[src/rtl/sprite_arb_pkg.sv]
// sprite_arb_pkg: shared defaults, FSM states and bus-slicing helper for the sprite write arbiter.
package sprite_arb_pkg;
  localparam int ADDR_W_DEF = 3;
  localparam int DESC_W_DEF = 32;
  localparam int BUS_MAX = 8 * 64;
  typedef enum logic [1:0] {IDLE, ARB, WRITE, SKIP} state_e;
  function automatic logic [63:0] slice_field(input logic [BUS_MAX-1:0] bus, input int idx, input int w);
    logic [BUS_MAX-1:0] s;
    s = bus >> (idx * w);
    for (int b = 0; b < 64; b++) if (b >= w) s[b] = 1'b0;
    return s[63:0];
  endfunction
endpackage

[src/rtl/rr_priority_pick.sv]
// rr_priority_pick: combinational round-robin picker, first valid source after last.
module rr_priority_pick #(
  parameter int N = 4
) (
  input  logic [N-1:0]         req,
  input  logic [$clog2(N)-1:0] last,
  output logic [$clog2(N)-1:0] grant,
  output logic                 any_valid
);
  localparam int W = $clog2(N);
  always_comb begin
    grant = '0;
    for (int i = N; i >= 1; i--)
      if (req[(int'(last) + i) % N]) grant = W'((int'(last) + i) % N);
    any_valid = |req;
  end
endmodule

[src/rtl/sprite_write_arbiter.sv]
// sprite_write_arbiter: round-robin share of the sprite-table write port, gated to vertical blanking.
// Define SPRITE_ARB_DIRTY_SKIP_EN to skip writes whose descriptor already matches the table.
module sprite_write_arbiter
  import sprite_arb_pkg::*;
#(
  parameter int N_REQ  = 4,
  parameter int ADDR_W = ADDR_W_DEF,
  parameter int DESC_W = DESC_W_DEF
) (
  input  logic                    clk,
  input  logic                    reset,
  input  logic                    blank,
  input  logic [N_REQ-1:0]        req_valid,
  input  logic [N_REQ*ADDR_W-1:0] req_addr,
  input  logic [N_REQ*DESC_W-1:0] req_data,
  output logic [N_REQ-1:0]        req_ack,
  output logic                    wea,
  output logic [ADDR_W-1:0]       addra,
  output logic [DESC_W-1:0]       dina,
  output logic                    busy,
  output logic [7:0]              write_count
);
  localparam int IW = $clog2(N_REQ);
  state_e state_q, state_d;
  logic [IW-1:0] last_q, last_d, win_q, win_d, pick_idx;
  logic [ADDR_W-1:0] addr_q, addr_d, pick_addr;
  logic [DESC_W-1:0] data_q, data_d, pick_data;
  logic [N_REQ-1:0] ack_q, ack_d;
  logic [7:0] cnt_q, cnt_d;
  logic wea_q, wea_d, busy_q, busy_d, blank_q, pick_any, hit;
  rr_priority_pick #(.N(N_REQ)) u_pick (
    .req(req_valid), .last(last_q), .grant(pick_idx), .any_valid(pick_any)
  );
  assign pick_addr = ADDR_W'(slice_field(BUS_MAX'(req_addr), int'(pick_idx), ADDR_W));
  assign pick_data = DESC_W'(slice_field(BUS_MAX'(req_data), int'(pick_idx), DESC_W));
`ifdef SPRITE_ARB_DIRTY_SKIP_EN
  logic [DESC_W-1:0] shadow_q [2**ADDR_W];
  logic [DESC_W-1:0] shadow_d [2**ADDR_W];
  logic [2**ADDR_W-1:0] shv_q, shv_d;
  always_comb begin
    shadow_d = shadow_q;
    shv_d = shv_q;
    if (state_q == WRITE) begin
      shadow_d[addr_q] = data_q;
      shv_d[addr_q] = 1'b1;
    end
  end
  always_ff @(posedge clk) begin
    shv_q <= reset ? '0 : shv_d;
    shadow_q <= shadow_d;
  end
  assign hit = shv_q[pick_addr] && shadow_q[pick_addr] == pick_data;
`else
  assign hit = 1'b0;
`endif
  always_comb begin
    state_d = state_q;
    last_d = last_q;
    win_d = win_q;
    addr_d = addr_q;
    data_d = data_q;
    case (state_q)
      IDLE: state_d = (blank && |req_valid) ? ARB : IDLE;
      ARB: begin
        if (!blank || !pick_any) state_d = IDLE;
        else begin
          win_d = pick_idx;
          addr_d = pick_addr;
          data_d = pick_data;
          state_d = hit ? SKIP : WRITE;
        end
      end
      default: begin
        last_d = win_q;
        state_d = IDLE;
      end
    endcase
    wea_d = state_d == WRITE;
    ack_d = (state_d == WRITE || state_d == SKIP) ? (N_REQ'(1) << win_d) : '0;
    busy_d = state_d != IDLE;
    // a fresh blank period clears the count even if a write commits this cycle
    cnt_d = (blank && !blank_q) ? 8'd0 : (wea_d && cnt_q != 8'hFF) ? cnt_q + 8'd1 : cnt_q;
  end
  always_ff @(posedge clk) begin
    if (reset) begin
      state_q <= IDLE;
      last_q <= IW'(N_REQ - 1);
      win_q <= '0;
      addr_q <= '0;
      data_q <= '0;
      ack_q <= '0;
      wea_q <= 1'b0;
      busy_q <= 1'b0;
      cnt_q <= '0;
      blank_q <= 1'b0;
    end else begin
      state_q <= state_d;
      last_q <= last_d;
      win_q <= win_d;
      addr_q <= addr_d;
      data_q <= data_d;
      ack_q <= ack_d;
      wea_q <= wea_d;
      busy_q <= busy_d;
      cnt_q <= cnt_d;
      blank_q <= blank;
    end
  end
  assign req_ack = ack_q;
  assign wea = wea_q;
  assign addra = addr_q;
  assign dina = data_q;
  assign busy = busy_q;
  assign write_count = cnt_q;
endmodule

[config.mk]
export PLATFORM = asap7
export DESIGN_NAME = sprite_write_arbiter
export DESIGN_NICKNAME = d
export VERILOG_FILES = /design/src/rtl/sprite_arb_pkg.sv /design/src/rtl/rr_priority_pick.sv /design/src/rtl/sprite_write_arbiter.sv
export SDC_FILE = /design/constraint.sdc
export NUM_CORES = 1
export LEC_CHECK = 0
export BUFFER_PORTS_ARGS = -buffer_cell BUFx2_ASAP7_75t_R
export CAP_MARGIN = 15
export CORE_MARGIN = 1.5
export CORE_UTILIZATION = 49
export CORNER = BC
export CTS_BUF_LIST = BUFx4_ASAP7_75t_R
export CTS_CLUSTER_SIZE = 40
export DETAILED_ROUTE_END_ITERATION = 8
export GPL_TIMING_DRIVEN = 0
export HOLD_SLACK_MARGIN = 10.0
export PLACE_DENSITY = 0.83
export SLEW_MARGIN = 20
export SYNTH_ARGS = -nofsm -noshare
export SYNTH_HDL_FRONTEND = slang
export SYNTH_SLANG_ARGS = --single-unit
export TNS_END_PERCENT = 5
[constraint.sdc]
# times in ps, capacitances in fF
create_clock -name clk -period 220 [get_ports clk]
set_clock_uncertainty 5 [all_clocks]
set_input_delay 55 -clock clk [delete_from_list [all_inputs] [get_ports clk]]
set_output_delay 55 -clock clk [all_outputs]
set_load 1 [all_outputs]
==> qor.yml <==
post-route-cell-area_um2: 95.2
yosys.area.top_type_share_pct: 20.9
path_class: "reg -> reg"
root_buffer: "BUFx4"
synth_comb_area_leader: "compound AO/OA/AOI/OAI gates"
fin_crit_sh_pct: 98.0
postSynthCellCount: 598
r2r_start: "last_q[1]"
intPower_mw: 0.649
vias_per_cell: 7.89
ys_warn_count: 1
clockPowerShare_pct: 21.4
routed_wl_um: 2170
cts_htree_levels: 2
cts.path.max_buffers: 2
pwr-share-comb_pct: 37.2
fillers: 793
crit_path_max_fanout: 10
track_usage_pct: 10.4
power_frac_seq_pct: 41.4
ir_drop_uv: 4240
r2r_cells: 9
core-area_um2: 152
required_ps: 261
ys_seq_elements: 55
finalPower_mw: 0.957
r2r_slack_ps: 4
postCtsSetupBuffers: 0
layout_commonest_cell: "BUFx2"
yosys.area_share.simple_pct: 17.5
hold_start: "reset"
ctsHoldBuffers: 0
synthesis.area_um2: 76.7
crit_top_cell: "BUFx6f"
n_antenna_cell: 0
grt_max_degree: 18
leakagePower_nw: 57.6
sw_frac_of_total_pct: 32.2
drv_slew: 0
synthAdderAreaFrac_pct: 0
fin_crit_ps: 216
slowest_delay_ps: 40
die_area_um2: 241
hold_viol_final: 0
drt_iter0_markers: 218
worstPathCellList: "BUFx6f, AND2x2, AO21x1, BUFx6f, AO221x1, BUFx6f, BUFx6f, AO32x1, AO221x1"
crit_slowest_cell: "DFFHQNx1"
hold_slack_ps: 17.8
powerDensity_nw_per_um2: 10100
start_util_pct: 50.6
synth_compound_area_share_pct: 48.0
nets: 947
clk_latency_ps: 46
via_count: 7027
worst_r2r_endpoint: "dina[28]"
drive_above_1_share_pct: 64.0
globalplace.congestion: 0.581
syn2layout_area_growth_pct: 24.0
wl_per_cell_um: 2.43
die_h_um: 15.5
ios: 196
globalRouteOverflowTotal: 0
fmax_mhz: 4640
remaining_drc_errors: 0
synth_xor_area_share_pct: 0.209
most-common-layout-cells: "BUFx2, AND2x2, INVx1, DFFHQNx1, OA211x2"
drtAntennaViolNets: 0
tightest_slew_ps: 49.7
relSlewSlack_pct: 84.5
grt_first_pass_wirelength_um: 3330
syn_avg_cell_area_um2: 0.128
worstHoldEndpoint: "win_q[0]"
path_clk_slew_ps: 24
dpl_worst_slack_ps: -38.7
portBuffers: 195
yosysTopAreaCell: "DFFHQNx1"
synth.distinct_cells: 33
setup_ws_ps: 4.30
cts_tree: "built"
fin_cells: 891
cts_buffers: 5
synth_area_leaders: "DFFHQNx1, AND2x2, AO31x2"
p_switching_mw: 0.308
cp.arrival_ps: 256
synth_nets: 745
outcome: "complete, no violations"
setup_viol: 0
fin_tns_setup_ps: 0
rsz0062_at_grt: "true"
rows: 45
cap_violations: 0
finish.utilization_pct: 62.8
worst_setup_path_start_kind: "flop"
cts.sinks: 55
placed_area_um2: 93.9
die_w_um: 15.5
dr.pass1.iters: 4
hpwl_um: 1780
hold_class: "in -> reg"
yosysSeqAreaShare_pct: 20.9
endpoint_kind: "flop"
grt_pass1_vias: 6577
hold_depth: 2
dp.cells: 883
## state kept, by name, indices dropped and copies added, names as in the netlist
register,cells
dina,32
write_count,8
req_ack,4
addra,3
last_q,2
state_q,2
win_q,2
blank_q,1
busy,1
## cell type report
class / count / area [µm²] / share of cell area, %
Sequential cell: 55 / 16.0 / 16.9
Clock buffer: 6 / 0.612 / 0.643
Clock inverter: 2 / 0.204 / 0.214
Tap cell: 90 / 2.62 / 2.76
Multi-Input combinational cell: 377 / 50.8 / 53.4
Timing Repair Buffer: 195 / 14.2 / 14.9
Buffer: 73 / 6.62 / 6.95
Inverter: 93 / 4.07 / 4.27
## power by group through the flow
stage / clock network [mW] / logic (mW) / registers, mW
final: 0.205 / 0.356 / 0.397
after global routing: 0.215 / 0.370 / 0.397
after CTS: 0.205 / 0.352 / 0.397
after detailed placement: 0 / 0.349 / 0.412
after global placement: 0 / 0.344 / 0.412
after floorplan: 0 / 0.244 / 0.412
## cells by family after synthesis
| group | count (synthesis) |
|---|---|
| flip-flops | 55 |
| AND/OR/NAND/NOR | 147 |
| buffers and inverters | 166 |
| XOR/XNOR | 1 |
| AO/OA/AOI/OAI | 229 |
## per-layer routing
| metal | routed length, µm | track usage, % | up-vias |
|---|---|---|---|
| M7 | 0 | 0 | - |
| M6 | 0 | 0 | 0 |
| M5 | 144 | 4.30 | 0 |
| M4 | 235 | 2.47 | 126 |
| M3 | 1000 | 20.7 | 562 |
| M2 | 784 | 23.1 | 3657 |
| M1 | - | - | 2682 |
## repair_timing
action | CTS | global route
pin swaps | 1 | 0
resized for setup | 5 | 9
cloned | 0 | 0
setup endpoints to repair | 30 | 33
## critical path, delay by kind of cell, from the launching register on
kind,cells,cell delay [ps]
and+or+nand+nor,1,15
DFF,1,40
buffers and inverters,4,66
AOI/OAI and AO/OA,4,87
## Yosys cell counts
cell and count:
NOR3x1 1, AND3x2 2, NAND2x1 9, AND2x4 1, OR5x1 2, AO221x1 36, BUFx6f 8, AOI221x1 36
BUFx2 58, AO222x2 35, INVx1 93, BUFx3 5, NAND3x1 1, XNOR2x2 1, DFFHQNx1 55, OA211x2 39
OR2x2 1, BUFx12f 1, AOI21x1 1, AO22x1 1, OR4x1 2, AND3x1 4, OA21x2 3, OR3x1 3
AO31x2 35, AND4x1 3, NOR2x1 3, AO32x1 36, NOR3x2 1, AO21x1 6, AND2x2 114, OAI21x1 1
BUFx4f 1
## how the worst max path moves through the flow
stage / end / start
floorplan: addra[2] / req_valid[3]
global placement: dina[28] / req_valid[2]
detailed placement: dina[28] / req_valid[2]
CTS: dina[6] / last_q[1]
global route: dina[0] / last_q[1]
finish: dina[28] / last_q[1]
(Power assumes the default switching activity.)
